## src/rtl/pong_ctrl.sv

```systemverilog
// Pong game sequencer: runs a three-phase update (paddles, ball, collisions/score) per frame_tick.
// Build option PONG_ATTRACT_EN: the ball bounces around all four walls while in IDLE and OVER.
module pong_ctrl #(
    parameter int unsigned SCR_W        = 640,
    parameter int unsigned SCR_H        = 480,
    parameter int unsigned BALL_SIZE    = 8,
    parameter int unsigned PAD_W        = 8,
    parameter int unsigned PAD_H        = 64,
    parameter int unsigned PAD_L_X      = 16,
    parameter int unsigned PAD_R_X      = 616,
    parameter int unsigned PAD_SPEED    = 4,
    parameter int unsigned BALL_SPEED   = 2,
    parameter int unsigned SERVE_FRAMES = 60,
    parameter int unsigned WIN_SCORE    = 9
) (
    input  logic       clk_i,
    input  logic       rst_ni,
    input  logic       frame_tick_i,
    input  logic       serve_i,
    input  logic       l_up_i,
    input  logic       l_dn_i,
    input  logic       r_up_i,
    input  logic       r_dn_i,
    output logic [9:0] ball_x_o,
    output logic [9:0] ball_y_o,
    output logic [9:0] pad_l_y_o,
    output logic [9:0] pad_r_y_o,
    output logic [3:0] score_l_o,
    output logic [3:0] score_r_o,
    output logic [1:0] state_o,
    output logic       upd_done_o
);
    localparam int unsigned CntW = $clog2(SERVE_FRAMES + 1);

    localparam logic signed [10:0] CenX    = 11'((SCR_W - BALL_SIZE) / 2);
    localparam logic signed [10:0] CenY    = 11'((SCR_H - BALL_SIZE) / 2);
    localparam logic signed [10:0] MaxX    = 11'(SCR_W - BALL_SIZE);
    localparam logic signed [10:0] MaxY    = 11'(SCR_H - BALL_SIZE);
    localparam logic signed [10:0] PadMax  = 11'(SCR_H - PAD_H);
    localparam logic [9:0]         PadRst  = 10'((SCR_H - PAD_H) / 2);
    localparam logic signed [10:0] PadSpd  = 11'(PAD_SPEED);
    localparam logic signed [10:0] BallSpd = 11'(BALL_SPEED);
    localparam logic signed [10:0] Size    = 11'(BALL_SIZE);
    localparam logic signed [10:0] PadH    = 11'(PAD_H);
    localparam logic signed [10:0] LX      = 11'(PAD_L_X);
    localparam logic signed [10:0] LHitX   = 11'(PAD_L_X + PAD_W);
    localparam logic signed [10:0] RX      = 11'(PAD_R_X);
    localparam logic signed [10:0] RBackX  = 11'(PAD_R_X + PAD_W);
    localparam logic signed [10:0] RHitX   = 11'(PAD_R_X - BALL_SIZE);
    localparam logic [3:0]         WinS    = 4'(WIN_SCORE);

    typedef enum logic [1:0] {StIdle = 2'd0, StServe = 2'd1, StPlay = 2'd2, StOver = 2'd3} game_st_e;
    typedef enum logic [1:0] {PhWait, PhPad, PhBall, PhHit} phase_e;

    game_st_e           st_q;
    phase_e             ph_q;
    logic signed [10:0] bx_q, by_q;
    logic [9:0]         pl_q, pr_q;
    logic               dx_q, dy_q;  // 1 = moving right / down
    logic [3:0]         sl_q, sr_q;
    logic [CntW-1:0]    cnt_q;
    logic               upd_done_q;

    logic signed [10:0] pl_s, pr_s, bx_mv, by_mv, by_nx;
    logic               dy_nx, hit_l, hit_r;
`ifdef PONG_ATTRACT_EN
    logic signed [10:0] bx_nx;
    logic               dx_nx;
`endif

    function automatic logic [9:0] pad_next(input logic [9:0] p, input logic up, input logic dn);
        logic signed [10:0] t;
        t = $signed({1'b0, p});
        if (up && !dn) begin
            t = t - PadSpd;
        end else if (dn && !up) begin
            t = t + PadSpd;
        end
        if (t[10]) begin
            t = '0;
        end else if (t > PadMax) begin
            t = PadMax;
        end
        return t[9:0];
    endfunction

    always_comb begin
        pl_s  = $signed({1'b0, pl_q});
        pr_s  = $signed({1'b0, pr_q});
        bx_mv = dx_q ? bx_q + BallSpd : bx_q - BallSpd;
        by_mv = dy_q ? by_q + BallSpd : by_q - BallSpd;
        by_nx = by_mv;
        dy_nx = dy_q;
        if (by_mv[10]) begin
            by_nx = '0;
            dy_nx = 1'b1;
        end else if (by_mv > MaxY) begin
            by_nx = MaxY;
            dy_nx = 1'b0;
        end
`ifdef PONG_ATTRACT_EN
        bx_nx = bx_mv;
        dx_nx = dx_q;
        if (bx_mv[10]) begin
            bx_nx = '0;
            dx_nx = 1'b1;
        end else if (bx_mv > MaxX) begin
            bx_nx = MaxX;
            dx_nx = 1'b0;
        end
`endif
        // Evaluated on the post-move ball and post-move paddles of this frame
        hit_l = !dx_q && (bx_q <= LHitX) && (bx_q + Size > LX)
                && (by_q + Size > pl_s) && (by_q < pl_s + PadH);
        hit_r = dx_q && (bx_q + Size >= RX) && (bx_q < RBackX)
                && (by_q + Size > pr_s) && (by_q < pr_s + PadH);
    end

    always_ff @(posedge clk_i or negedge rst_ni) begin
        if (!rst_ni) begin
            st_q       <= StIdle;
            ph_q       <= PhWait;
            bx_q       <= CenX;
            by_q       <= CenY;
            pl_q       <= PadRst;
            pr_q       <= PadRst;
            dx_q       <= 1'b1;
            dy_q       <= 1'b1;
            sl_q       <= '0;
            sr_q       <= '0;
            cnt_q      <= '0;
            upd_done_q <= 1'b0;
        end else begin
            upd_done_q <= 1'b0;
            unique case (ph_q)
                PhWait: begin
                    // serve outranks a coincident tick, which is then dropped
                    if (serve_i && (st_q == StIdle || st_q == StOver)) begin
                        st_q  <= StServe;
                        cnt_q <= '0;
                        bx_q  <= CenX;
                        by_q  <= CenY;
                        if (st_q == StOver) begin
                            sl_q <= '0;
                            sr_q <= '0;
                        end
                    end else if (frame_tick_i) begin
                        ph_q <= PhPad;
                    end
                end
                PhPad: begin
                    if (st_q == StServe || st_q == StPlay) begin
                        pl_q <= pad_next(pl_q, l_up_i, l_dn_i);
                        pr_q <= pad_next(pr_q, r_up_i, r_dn_i);
                    end
                    ph_q <= PhBall;
                end
                PhBall: begin
                    if (st_q == StPlay) begin
                        bx_q <= bx_mv;
                        by_q <= by_nx;
                        dy_q <= dy_nx;
                    end
`ifdef PONG_ATTRACT_EN
                    else if (st_q == StIdle || st_q == StOver) begin
                        bx_q <= bx_nx;
                        dx_q <= dx_nx;
                        by_q <= by_nx;
                        dy_q <= dy_nx;
                    end
`endif
                    ph_q <= PhHit;
                end
                PhHit: begin
                    ph_q       <= PhWait;
                    upd_done_q <= 1'b1;
                    if (st_q == StServe) begin
                        if (cnt_q == CntW'(SERVE_FRAMES - 1)) begin
                            cnt_q <= '0;
                            st_q  <= StPlay;
                        end else begin
                            cnt_q <= cnt_q + 1'b1;
                        end
                    end else if (st_q == StPlay) begin
                        if (hit_l) begin
                            bx_q <= LHitX;
                            dx_q <= 1'b1;
                        end else if (hit_r) begin
                            bx_q <= RHitX;
                            dx_q <= 1'b0;
                        end else if (bx_q[10]) begin
                            sr_q <= sr_q + 4'd1;
                            bx_q <= CenX;
                            by_q <= CenY;
                            dx_q <= 1'b0;
                            st_q <= (sr_q + 4'd1 == WinS) ? StOver : StServe;
                        end else if (bx_q > MaxX) begin
                            sl_q <= sl_q + 4'd1;
                            bx_q <= CenX;
                            by_q <= CenY;
                            dx_q <= 1'b1;
                            st_q <= (sl_q + 4'd1 == WinS) ? StOver : StServe;
                        end
                    end
                end
            endcase
        end
    end

    assign ball_x_o   = bx_q[9:0];
    assign ball_y_o   = by_q[9:0];
    assign pad_l_y_o  = pl_q;
    assign pad_r_y_o  = pr_q;
    assign score_l_o  = sl_q;
    assign score_r_o  = sr_q;
    assign state_o    = st_q;
    assign upd_done_o = upd_done_q;

endmodule

```

## config.mk

```make
export PLATFORM = asap7
export DESIGN_NAME = pong_ctrl
export DESIGN_NICKNAME = d
export VERILOG_FILES = /design/src/rtl/pong_ctrl.sv
export SDC_FILE = /design/constraint.sdc
export NUM_CORES = 1
export LEC_CHECK = 0
export ABC_AREA = 1
export BUFFER_PORTS_ARGS = -buffer_cell BUFx2_ASAP7_75t_R
export CORE_ASPECT_RATIO = 0.9
export CORE_UTILIZATION = 55
export CORNER = WC
export CTS_CLUSTER_DIAMETER = 8
export CTS_CLUSTER_SIZE = 40
export DETAILED_ROUTE_END_ITERATION = 10
export GPL_ROUTABILITY_DRIVEN = 0
export HOLD_SLACK_MARGIN = 5.0
export PLACE_DENSITY = 0.79
export SYNTH_ARGS = -nofsm -noshare
export SYNTH_HDL_FRONTEND = slang
export SYNTH_SLANG_ARGS = --single-unit
export TNS_END_PERCENT = 20
```

## constraint.sdc

```tcl
# times in ps, capacitances in fF
create_clock -name clk_i -period 946 [get_ports clk_i]
set_input_delay 141.9 -clock clk_i [delete_from_list [all_inputs] [get_ports clk_i]]
set_output_delay 141.9 -clock clk_i [all_outputs]
set_load 1 [all_outputs]
```

Word-level counts from Yosys, hierarchy flattened. Index checks and enable logic that the tools add are counted.

Flip-flop bits (word level): 63. Input bits: 8. Output and inout port bits: 51. Word-level logic and storage cells: 181.

$add $sub $neg: 15. $lt $le $gt $ge: 12. Equal/unequal tests: 29. Multiplexer cells: 74. Bitwise gates (word level): 1. Reductions and logical operators: 37.

Operator list (number): two-way mux 11 bit (23); two-way mux 10 bit (9); case mux 11 bit (3 select lines) (2); two-way mux 4 bit (13); > comparator 11 x 10 -> 1 bit (second input constant) (3); inequality test 2 bit (second input constant) (13); two-way mux 2 bit (12); adder 10 x 3 -> 11 bit (second input constant) (2); adder 10 x 7 -> 11 bit (second input constant) (2); adder 11 x 3 -> 11 bit (second input constant) (2); adder 11 x 5 -> 11 bit (second input constant) (2); > comparator 11 bit (2); less-than comparator 11 bit (2); subtractor 10 x 3 -> 11 bit (second input constant) (2); subtractor 11 x 3 -> 11 bit (second input constant) (2); two-way mux 6 bit (3); case mux 4 bit (2 select lines) (2); AND reduction 8 bit (2); inequality test 3 bit (second input constant) (5); logical AND 1 bit (13); case mux 6 bit (2 select lines) (1); greater-or-equal comparator 11 bit (second input constant) (1); > comparator 11 bit (second input constant) (1); > comparator 11 x 6 -> 1 bit (second input constant) (1); 27 further kinds (48).

Depth between registers and ports, before layout. Gate-level depths: netlist (run 1).

Depth in word-level cells: 11. Depth in mapped cells: 15. Gate-level depth less buffers: 14.

Worst setup path before layout (run 1). No wires, ideal clock.

Kind: flip-flop to flip-flop. Start point: register dx_q. End point: register bx_q[9]. Library setup time: 36.1 ps. Arrival: 628.2 ps. Required time: 909.9 ps. Path slack: 281.6 ps. Cell stages (with the launch flop): 14. Path buffers: 1. Period minus slack after synthesis: 664.4 ps. Cell sequence: DFFASRHQNx1 -> BUFx2 -> INVx1 -> FAx1 -> FAx1 -> INVx1 -> FAx1 -> INVx1 -> AO32x1 -> AOI22x1 -> XOR2x2 -> OAI22x1 -> NAND2x1 -> NAND2x2.

Word-level cells in the longest chain between the ends: 9. Elaborated cells between the ends (all ways): 18. Those cells by class: 1 x eq/ne; 7 x mux; 10 x reduce/logical.

RTL lines: start: declaration (RTL line 59) `logic dx_q, dy_q;`; start signal: assignment (RTL line 127) `dx_q <= 1'b1;`; start signal: assignment (RTL line 187) `dx_q <= 1'b1;`; start signal: assignment (RTL line 190) `dx_q <= 1'b0;`; logical AND 1 bit / logical NOT 1 bit (equally long branches) (RTL line 115, 113); logical AND 1 bit (on tied branches) (RTL line 115, 113); logical AND 1 bit (on tied branches) (RTL line 116, 113); logical AND 1 bit (on tied branches) (RTL line 116, 114); two-way mux 10 bit / logical AND 1 bit (equally long branches) (RTL line 188, 114); two-way mux 10 bit (RTL line 185) `if (hit_l) begin`; two-way mux 11 bit (RTL line 184) `end else if (st_q == StPlay) begin`; two-way mux 11 bit (RTL line 177) `if (st_q == StServe) begin`; case mux 11 bit (3 select lines) (RTL line 135) `unique case (ph_q)`; end signal: assignment (RTL line 141) `bx_q <= CenX;`; end signal: assignment (RTL line 186) `bx_q <= LHitX;`; end signal: assignment (RTL line 189) `bx_q <= RHitX;`; end: declaration (RTL line 57) `logic signed [10:0] bx_q, by_q;`.

Several ways; a longest one is shown, not always the timed one. The select of a mux whose other input is x is not followed. A chain may end at the register's enable or synchronous reset.

Worst setup path after layout (run 1).
Start point: register by_q[4]. End point: register bx_q[4].

Word-level cells in the longest chain between the ends: 9. Elaborated cells between the ends (all ways): 16. Those cells by class: 1 x add/sub; 4 x order compare; 1 x eq/ne; 5 x mux; 5 x reduce/logical.

RTL lines: start: declaration (RTL line 57); start signal: assignment (RTL line 124) `by_q <= CenY;`; start signal: assignment (RTL line 142) `by_q <= CenY;`; start signal: assignment (RTL line 161) `by_q <= by_nx;`; adder 11 x 5 -> 11 bit (RTL line 114, 116); > comparator 11 bit (RTL line 116) `&& (by_q + Size > pr_s) && (by_q < pr_s + PadH);`; logical AND 1 bit (2 in series) (RTL line 116); two-way mux 10 bit (RTL line 188) `end else if (hit_r) begin`; two-way mux 10 bit (RTL line 185); two-way mux 11 bit (RTL line 184); two-way mux 11 bit (RTL line 177); case mux 11 bit (3 select lines) (RTL line 135).

Several ways; a longest one is shown, not always the timed one. The select of a mux whose other input is x is not followed.

==> summary.txt, run 1 <==
Worst Path Max Fanout: 13
Skew-Pair Late Insertion Delay: 93 ps
Synthesis-to-layout area growth: 7.83%
Port-buffer cells: 49
Clock Skew: 9.09 ps
CTS tree: built
Multi-input logic area: 53.7 um2
Drt first pass iters: 4
Die footprint: 204 um2
Reg clk slew, reported paths: 54 ps
Aggregate global-route resource usage: 0.0981
Slew Limit Headroom: 0.310
RSZ-0062 raised after global routing: false
Initial Utilization: 0.566
Cts hold-fix bufs: 0
Critical path class: register to register
Final Hold Vio Count: 0
Vias in the first global route: 5,624
Grt ovf: 0
Die Y: 13.6 um
Maximum clock rate: 1360 MHz
First-pass GRT wire length: 2.63 mm
Max-cap violations: 0
Worst min path class: input pin to async pin
Worst path arrival time: 800 ps
Clock Path Buffers: 2
Initial drt markers: 89
Setup TNS: 0 ps
Setup bufs post-CTS: 0
Synth unique cells: 39
Largest net degree at the start of global routing: 37
Worst setup margin: 212 ps
Fillers: 785
DR vias: 5,996
Die Wd: 14.9 um
Antenna viol nets, final: 0
Ant. Diodes: 0
Worst Setup Start Kind: register
H-tree depth: 2
DRC errors left: 0
Register area: 20.1 um2
Static Leakage: 943 nW
Final setup violation count: 0
Post-Syn Area: 82.9 um2
YS warnings: 1
Layout cell share with drive strength beyond 1: 0.240
# IOs: 59
Row count: 42
Req. time, crit path: 1012 ps
TritonCTS buffer count: 5
Maximum VDD drop: 1.74 mV
Mean number of vias per cell: 6.84
Root buffer cell: BUFx4
Wire per inst: 1.83 um
Syn Inst Count: 716
Place WS: 220 ps
Sequential fraction of the synthesis area: 0.242
Clk sinks: 53
Final Cycle Share: 0.776
Status: finished, final reports clean
Routed WL: 1.61 mm
Final Util: 0.611
Fin crit period: 734 ps
Power per cell area: 5070 mW/mm2
Detail Placement HPWL: 1.33 mm
Least-Margin Pin Slew: 221 ps
Number of synthesized register bits: 53
Critical Path End Type: register
Core outline area: 146 um2
Slew Limit Fails: 0
Resize count post-CTS: 0
# nets final: 805
Synth Area per Inst: 0.116 um2
==> cell type report <==
type | instances | area share
flip-flops and latches | 53 | 0.225
multi-input cells | 496 | 0.601
repair buffers | 52 | 0.0426
well taps | 84 | 0.0274
inverters | 122 | 0.0618
clock buffers | 5 | 0.00571
tie cells | 62 | 0.0303
clock inverters | 3 | 0.00653
==> where the power goes <==
part	leakage, nW	internal [mW]	switching, mW
Sequential	120	0.0735	0.0335
Clock	14.9	0.00977	0.0200
Combinational	808	0.139	0.177
Total	943	0.223	0.230
==> state kept, by name (all words and copies together), names as in the netlist <==
name        count
score_r_o       4
state_o         2
by_q            8
dx_q            1
cnt_q           6
dy_q            1
ph_q            2
upd_done_o      1
pad_r_y_o       7
pad_l_y_o       7
score_l_o       4
bx_q           10
==> critical path, cell delays in order, from the launching register on <==
cell and delay, ps:
DFFASRHQNx1 187, NOR2x2 77, NAND3x1 69, NOR2x1 44, INVx2 25, NAND2x1 17, NAND2x1 29, INVx2 18
AOI21x1 21, NAND2x1 17, AOI21x1 36, OAI21x1 43, NAND2x2 61, NAND2x1 37, NAND2x2 25
==> Yosys cell counts, drive strengths merged <==
library cell	n	area share
INV	122	0.067
AOI211	3	0.0063
DFFASRHQN	53	0.24
NAND3	13	0.025
MAJ	3	0.0047
OR3	12	0.013
BUF	43	0.042
AND3	18	0.019
NOR2	75	0.082
OA21	28	0.034
OAI21	48	0.068
NOR3	7	0.014
AND4	4	0.0049
OA211	2	0.0028
XOR2	33	0.064
AO22	2	0.0032
AOI21	35	0.049
AND5	4	0.0056
NAND2	107	0.12
AND2	33	0.036
AOI22	6	0.011
OA22	1	0.0018
OAI22	9	0.016
OR2	1	0.0011
AO21	33	0.035
XNOR2	11	0.021
TIELO	1	0.00053
TIEHI	1	0.00053
AO32	3	0.0042
FA	5	0.012
==> placed cells by master (no fill, tap or decap), types with 12 or more instances in the layout <==
cell type / instances
INVx1: 111
NAND2x1: 104
NOR2x1: 71
DFFASRHQNx1: 53
TIEHIx1: 53
BUFx2: 51
OAI21x1: 48
AOI21x1: 35
AO21x1: 33
XOR2x2: 33
AND2x2: 32
OA21x2: 28
AND3x1: 18
NAND3x1: 13
OR3x1: 12
==> worst paths after layout <==
path / start / cells after the start / slack (ps) / endpoint
worst min-delay path: rst_ni / 1 / 68 / score_l_o[1]
worst max register to register: by_q[4] / 14 / 212 / bx_q[4]
max in group asynchronous: rst_ni / 2 / 675 / pad_l_y_o[4]
min in group clk_i: frame_tick_i / 2 / 88 / ph_q[0]
worst min register to register: state_o[1] / 1 / 91 / state_o[1]
worst max-delay path: by_q[4] / 14 / 212 / bx_q[4]
==> per-layer routing <==
layer / wire length, um / GRT usage / vias to the layer above
M7: 0 / 0 / -
M6: 0 / 0 / 0
M5: 36 / 0.0206 / 0
M4: 145 / 0.0188 / 34
M3: 823 / 0.211 / 312
M2: 600 / 0.222 / 3318
M1: - / - / 2332
==> per-stage QoR <==
stage / hold slack, ps / instances / cell area (um2) / power (mW)
after floorplan: 86.7 / 776 / 85.5 / 0.386
after global placement: 89.5 / 869 / 88.3 / 0.419
after detailed placement: 91.1 / 869 / 88.3 / 0.424
after CTS: 67.3 / 877 / 89.4 / 0.454
after global routing: 66.3 / 877 / 89.4 / 0.474
final: 68.3 / 877 / 89.4 / 0.454
==> cells by family (layout without fill, tap and decap cells) <==
| group | count (synthesis) | in the layout | synth area share |
|---|---|---|---|
| and+or+nand+nor | 274 | 274 | 0.315 |
| AOI/OAI and AO/OA | 170 | 170 | 0.231 |
| buffers and inverters | 165 | 182 | 0.109 |
| DFF | 53 | 53 | 0.242 |
| xor gates and xnor gates | 44 | 44 | 0.0851 |
| adders and majority gates | 8 | 8 | 0.0171 |
| other | 2 | 62 | 0.00106 |
Note: power is estimated with default switching activity, not from simulation.
==> run 2: changes to the inputs <==
--- a/config.mk
+++ b/config.mk
@@ -15,7 +15,7 @@
 export DETAILED_ROUTE_END_ITERATION = 10
 export GPL_ROUTABILITY_DRIVEN = 0
 export HOLD_SLACK_MARGIN = 5.0
-export PLACE_DENSITY = 0.79
+export PLACE_DENSITY = 0.82
 export SYNTH_ARGS = -nofsm -noshare
 export SYNTH_HDL_FRONTEND = slang
 export SYNTH_SLANG_ARGS = --single-unit
==> constraint.sdc (replaced) <==
# times in ps, capacitances in fF
create_clock -name clk_i -period 598 [get_ports clk_i]
set_input_delay 89.7 -clock clk_i [delete_from_list [all_inputs] [get_ports clk_i]]
set_output_delay 89.7 -clock clk_i [all_outputs]
set_load 1 [all_outputs]
==> summary.txt, run 2 (synthesized netlist as in run 1, its figures left out) <==
Status: finished, final reports clean (unchanged)
Max reg flops: 10 (unchanged)
Grt ovf: 0 (unchanged)
Row count: 42 (unchanged)
Slew Limit Headroom: 0.272 (was 0.310)
H-tree depth: 2 (unchanged)
Final Non-Filler Cells: 932 (was 877)
Mean number of vias per cell: 6.81 (was 6.84)
Antenna viol nets, final: 0 (unchanged)
Initial Utilization: 0.566 (unchanged)
Pwr Total: 0.750 mW (was 0.454 mW)
Layout cell share with drive strength beyond 1: 0.298 (was 0.240)
Worst Hold Slack: 29.4 ps (was 68.3 ps)
Placed insts: 904 (was 869)
Skew-Pair Late Insertion Delay: 93 ps (about the same)
Static Leakage: 1070 nW (was 943 nW)
Ant. Diodes: 0 (unchanged)
Die Wd: 14.9 um (unchanged)
Power per cell area: 7940 mW/mm2 (was 5070 mW/mm2)
TritonCTS buffer count: 5 (unchanged)
# nets final: 860 (was 805)
Fin crit period: 592 ps (was 734 ps)
Worst setup margin: 6.32 ps (was 212 ps)
Least-Margin Pin Slew: 233 ps (was 221 ps)
Critical R2R Capture: bx_q[8] (was bx_q[4])
# IOs: 59 (unchanged)
Initial drt markers: 99 (was 89)
Core outline area: 146 um2 (unchanged)
Final setup violation count: 0 (unchanged)
Critical path class: register to register (unchanged)
Clk sinks: 53 (unchanged)
CP peak stage delay: 122 ps (was 187 ps)
Crit path to: bx_q[8] (was bx_q[4])
Clock Skew: 9.09 ps (about the same)
CTS tree: built (unchanged)
Routed WL: 1.73 mm (was 1.61 mm)
Final Hold Vio Count: 0 (unchanged)
CP max-delay cell: DFFASRHQNx1 (unchanged)
Wire per inst: 1.86 um (was 1.83 um)
Drt first pass iters: 4 (unchanged)
First-pass GRT wire length: 2.76 mm (was 2.63 mm)
Maximum clock rate: 1690 MHz (was 1360 MHz)
Reg2Reg Setup Slack: 6 ps (was 212 ps)
RSZ-0062 raised after global routing: true (was false)
Maximum VDD drop: 2.98 mV (was 1.74 mV)
Reg clk slew, reported paths: 54 ps (about the same)
DR vias: 6,348 (was 5,996)
Detail Placement HPWL: 1.39 mm (was 1.33 mm)
Crit path cell chain: INVx5, FAx1, FAx1, BUFx2, AND3x1, NOR2x1, AND3x2, INVx1, NAND2x1, XOR2x2, AO21x1, OAI21x1, NAND2x1, NAND2x1 (was NOR2x2, NAND3x1, NOR2x1, INVx2, NAND2x1, NAND2x1, INVx2, AOI21x1, NAND2x1, AOI21x1, OAI21x1, NAND2x2, NAND2x1, NAND2x2)
Worst path arrival time: 662 ps (was 800 ps)
Final Cycle Share: 0.989 (was 0.776)
DRC errors left: 0 (unchanged)
Slew Limit Fails: 0 (unchanged)
Fillers: 789 (was 785)
Launching point of the worst reg2reg path: dx_q (was by_q[4])
Worst Setup Start Kind: register (unchanged)
Critical Path End Type: register (unchanged)
Die Y: 13.6 um (unchanged)
Synthesis-to-layout area growth: 14.0% (was 7.83%)
Most flops, register: bx_q (unchanged)
Crit-path most repeated cell: NAND2x1 (unchanged)
Root buffer cell: BUFx4 (unchanged)
Aggregate global-route resource usage: 0.103 (was 0.0981)
Largest net degree at the start of global routing: 41 (was 37)
Reg2Reg Depth: 14 (unchanged)
Vias in the first global route: 5,835 (was 5,624)
Clock Path Buffers: 2 (unchanged)
Worst Path Max Fanout: 3 (was 13)
Req. time, crit path: 668 ps (was 1012 ps)
Top flop regs: bx_q: 10 flops, by_q: 8 flops (unchanged)
Place WS: -24.4 ps (was 220 ps)
Most frequent cells in the layout: 107 x INVx1, 102 x NAND2x1, 90 x BUFx2, 71 x NOR2x1 (was 111 x INVx1, 104 x NAND2x1, 71 x NOR2x1, 53 x DFFASRHQNx1, 53 x TIEHIx1)
Port-buffer cells: 49 (unchanged)
Max-cap violations: 0 (unchanged)
Critical Path Start: dx_q (was by_q[4])
Die footprint: 204 um2 (unchanged)
Most common cell after layout, fill and taps aside: INVx1 (unchanged)
Worst min path class: input pin to async pin (unchanged)
[run 2: cell types whose count changed in the layout (fill, tap and decap cells not counted), moves of 3 or more]
cell     delta
NAND2x2     +3
BUFx6f      +4
BUFx3      +10
INVx2       +3
INVx1       -4
BUFx2      +39
[run 2: cell type report]
| cell class | count | area (um2) | area share |
|---|---|---|---|
| clock inverter | 3 | 0.773 | 0.00818 |
| tie | 62 | 2.71 | 0.0287 |
| inverter | 122 | 5.63 | 0.0596 |
| timing repair buffer | 106 | 8.22 | 0.0870 |
| clock buffer | 5 | 0.510 | 0.00540 |
| multi-input combinational | 497 | 54.1 | 0.573 |
| sequential | 53 | 20.1 | 0.213 |
| tap | 84 | 2.45 | 0.0259 |
[run 2: how the worst min path moves through the flow]
| stage | endpoint | start |
|---|---|---|
| 6_report | by_q[4] | rst_ni |
| 5_1_grt | ph_q[0] | frame_tick_i |
| 4_1_cts | by_q[4] | rst_ni |
| 3_5_place_dp | state_o[1] | state_o[1] |
| 3_3_place_gp | state_o[1] | state_o[1] |
| 2_1_floorplan | bx_q[2] | rst_ni |
[run 2: worst max-delay path, delay by kind of cell, from the launching register on]
family / cells / cell delay [ps]
simple gates: 6 / 160
flops: 1 / 122
fa+ha+maj: 2 / 108
buf+inv: 3 / 86
compound gates: 2 / 51
xor+xnor: 1 / 42
[run 2: layer usage]
layer / up-vias / routed length, um / track usage
M7: - / 0 / 0
M5: 0 / 40 / 0.0216
M6: 0 / 0 / 0
M1: 2443 / - / -
M2: 3507 / 604 / 0.223
M3: 362 / 915 / 0.229
M4: 36 / 170 / 0.0248
[run 2: power breakdown]
| part | total [mW] | internal, mW | switching, mW | leakage [nW] |
|---|---|---|---|---|
| logic | 0.548 | 0.241 | 0.306 | 933 |
| registers | 0.155 | 0.116 | 0.0381 | 120 |
| clock network | 0.0472 | 0.0153 | 0.0318 | 14.3 |
[run 2: repair_timing]
| item | in CTS | in global routing |
|---|---|---|
| setup buffers | 2 | 17 |
| gates resized for setup | 2 | 15 |
| gates cloned | 0 | 1 |
| endpoints found under the setup margin | 12 | 16 |
| hold buffers | 0 | 0 |
| pin swaps | 3 | 16 |
[run 2: per-stage QoR]
| stage | util | setup TNS [ps] | instance area, um2 |
|---|---|---|---|
| global route | 0.646 | -99.9 | 94.5 |
| detailed placement | 0.622 | -108 | 91.0 |
| finish | 0.646 | 0 | 94.5 |
| floorplan | - | -72.1 | 85.7 |
| CTS | 0.632 | -5.00 | 92.5 |
| global placement | 0.622 | -8.83 | 91.0 |
==> run 3: changes to the inputs <==
==> constraint.sdc (replaced) <==
# times in ps, capacitances in fF
create_clock -name clk_i -period 510 [get_ports clk_i]
set_input_delay 76.5 -clock clk_i [delete_from_list [all_inputs] [get_ports clk_i]]
set_output_delay 76.5 -clock clk_i [all_outputs]
set_load 1 [all_outputs]
==> summary.txt, run 3 (synthesized netlist as in run 1, its figures left out) <==
Row count: 42 (unchanged)
Root buffer cell: BUFx4 (unchanged)
Slew Limit Headroom: 0.282 (was 0.272)
Least-Margin Pin Slew: 230 ps (was 233 ps)
Place WS: -67.1 ps (was -24.4 ps)
Layout cell share with drive strength beyond 1: 0.350 (was 0.298)
First-pass GRT wire length: 2.91 mm (was 2.76 mm)
Worst Setup Start Kind: register (unchanged)
Critical path class: register to register (unchanged)
Core outline area: 146 um2 (unchanged)
Skew-Pair Late Insertion Delay: 94 ps (was 93 ps)
Clock Skew: 7.49 ps (was 9.09 ps)
Final Non-Filler Cells: 988 (was 932)
Mean number of vias per cell: 6.73 (was 6.81)
Routed WL: 1.79 mm (was 1.73 mm)
Status: complete, but fails checks (was finished, final reports clean)
Routed wire length on M3: 965 um (was 915 um)
Aggregate global-route resource usage: 0.110 (was 0.103)
Ant. Diodes: 0 (unchanged)
Worst Path Max Fanout: 3 (unchanged)
Crit path cell chain: INVx5, FAx1, INVx1, FAx1, INVx1, OR3x1, NAND2x1, XOR2x2, AND2x4, NAND2x2, OAI21x1, BUFx3, BUFx3, OAI22x1 (was INVx5, FAx1, FAx1, BUFx2, AND3x1, NOR2x1, AND3x2, INVx1, NAND2x1, XOR2x2, AO21x1, OAI21x1, NAND2x1, NAND2x1)
Die Wd: 14.9 um (unchanged)
Violated checks: setup timing
H-tree depth: 2 (unchanged)
Buf+Inv Stages, Crit Path: 5 (was 3)
Maximum clock rate: 1720 MHz (was 1690 MHz)
Grt ovf: 0 (unchanged)
# IOs: 59 (unchanged)
Die footprint: 204 um2 (unchanged)
Crit path max-delay family: buffers and inverters (was simple AND/OR/NAND/NOR gates)
Critical Path End Type: register (unchanged)
Maximum VDD drop: 3.41 mV (was 2.98 mV)
Largest net degree at the start of global routing: 41 (unchanged)
Routed length on M2: 609 um (was 604 um)
Req. time, crit path: 581 ps (was 668 ps)
RSZ-0062 raised after global routing: true (unchanged)
Max-cap violations: 0 (unchanged)
Final setup violation count: 24 (was 0)
Final Hold Vio Count: 0 (unchanged)
CTS tree: built (unchanged)
DR vias: 6,651 (was 6,348)
Final Cycle Share: 1.14 (was 0.989)
Worst path arrival time: 651 ps (was 662 ps)
Die Y: 13.6 um (unchanged)
Antenna viol nets, final: 0 (unchanged)
Fin crit period: 580 ps (was 592 ps)
DRC errors left: 0 (unchanged)
Clock Path Buffers: 2 (unchanged)
CP max-delay cell: DFFASRHQNx1 (unchanged)
Final instance area: 99.0 um2 (was 94.5 um2)
M4 WL: 178 um (was 170 um)
Power per cell area: 9380 mW/mm2 (was 7940 mW/mm2)
Initial drt markers: 123 (was 99)
Drt first pass iters: 3 (was 4)
Max reg flops: 10 (unchanged)
Cts hold-fix bufs: 0 (unchanged)
Clk sinks: 53 (unchanged)
Worst min path class: input pin to async pin (unchanged)
Worst setup margin: -69.8 ps (was 6.32 ps)
Initial Utilization: 0.566 (unchanged)
Most frequent cells in the layout: 132 x BUFx2, 102 x INVx1, 100 x NAND2x1, 71 x NOR2x1 (was 107 x INVx1, 102 x NAND2x1, 90 x BUFx2, 71 x NOR2x1)
Most flops, register: bx_q (unchanged)
TritonCTS buffer count: 5 (unchanged)
Placed cell areas: 96.7 um2 (was 91.0 um2)
Vias in the first global route: 6,288 (was 5,835)
Setup TNS: -1167 ps (was 0 ps)
# nets final: 916 (was 860)
Port-buffer cells: 49 (unchanged)
Wire per inst: 1.81 um (was 1.86 um)
Synthesis-to-layout area growth: 19.4% (was 14.0%)
Static Leakage: 1180 nW (was 1070 nW)
Slew Limit Fails: 0 (unchanged)
Top flop regs: bx_q: 10 flops, by_q: 8 flops (unchanged)
CP peak stage delay: 116 ps (was 122 ps)
Placed insts: 973 (was 904)
Reg clk slew, reported paths: 51 ps (was 54 ps)
Detail Placement HPWL: 1.47 mm (was 1.39 mm)
Most common cell after layout, fill and taps aside: BUFx2 (was INVx1)
-- run 3: cell types whose count changed in the layout (fill, tap and decap cells not counted), sizes merged --
cell	change
BUF	+56
INV	+2
CKINVDC	-2
-- run 3: report_power, final --
group | internal [mW] | switching, mW
clock network | 0.0180 | 0.0378
logic | 0.319 | 0.376
registers | 0.136 | 0.0406
total | 0.473 | 0.454
-- run 3: timing repair --
item                       4_1_cts  5_1_grt
gates cloned                     1        0
setup endpoints to repair       29       32
resized for setup               18       12
pin swaps                       13       18
setup buffers                    4        2
-- run 3: layer usage --
layer,part of all wire,vias up,GRT usage
M6,0,0,0
M2,0.34,3672,0.228
M5,0.022,0,0.0195
M7,0,-,0
M1,-,2555,-
M3,0.54,379,0.252
M4,0.099,45,0.0271
-- run 3: metrics by stage --
step / power (mW) / hold slack [ps] / utilization
6_report: 0.928 / 11.4 / 0.676
5_1_grt: 0.967 / 11.9 / 0.676
4_1_cts: 0.922 / 15.0 / 0.673
3_5_place_dp: 0.858 / 93.2 / 0.661
3_3_place_gp: 0.844 / 89.6 / 0.661
2_1_floorplan: 0.719 / 33.7 / -
-- run 3: layout make-up --
type / count / area (um2)
Fill cell: 712 / 47.4
Tie cell: 62 / 2.71
Multi-Input combinational cell: 497 / 54.2
Timing Repair Buffer: 162 / 12.9
Sequential cell: 53 / 20.1
Clock buffer: 5 / 0.510
Clock inverter: 3 / 0.365
Inverter: 122 / 5.76
Tap cell: 84 / 2.45
-- run 3: worst register-to-register path: stages (launching register included) --
cell and delay, ps:
DFFASRHQNx1 116, INVx5 19, FAx1 31, INVx1 33
FAx1 48, INVx1 24, OR3x1 49, NAND2x1 26
XOR2x2 49, AND2x4 35, NAND2x2 17, OAI21x1 25
BUFx3 40, BUFx3 27, OAI22x1 18
-- run 3: worst paths after layout --
check / from / to / slack, ps / depth (start not counted)
worst max-delay path: dy_q / by_q[1] / -70 / 14
worst min-delay path: rst_ni / pad_l_y_o[2] / 11 / 1
worst max register to register: dy_q / by_q[1] / -70 / 14
worst min register to register: cnt_q[2] / cnt_q[2] / 94 / 1
max in group asynchronous: rst_ni / state_o[1] / 338 / 2
min in group clk_i: frame_tick_i / ph_q[0] / 21 / 2
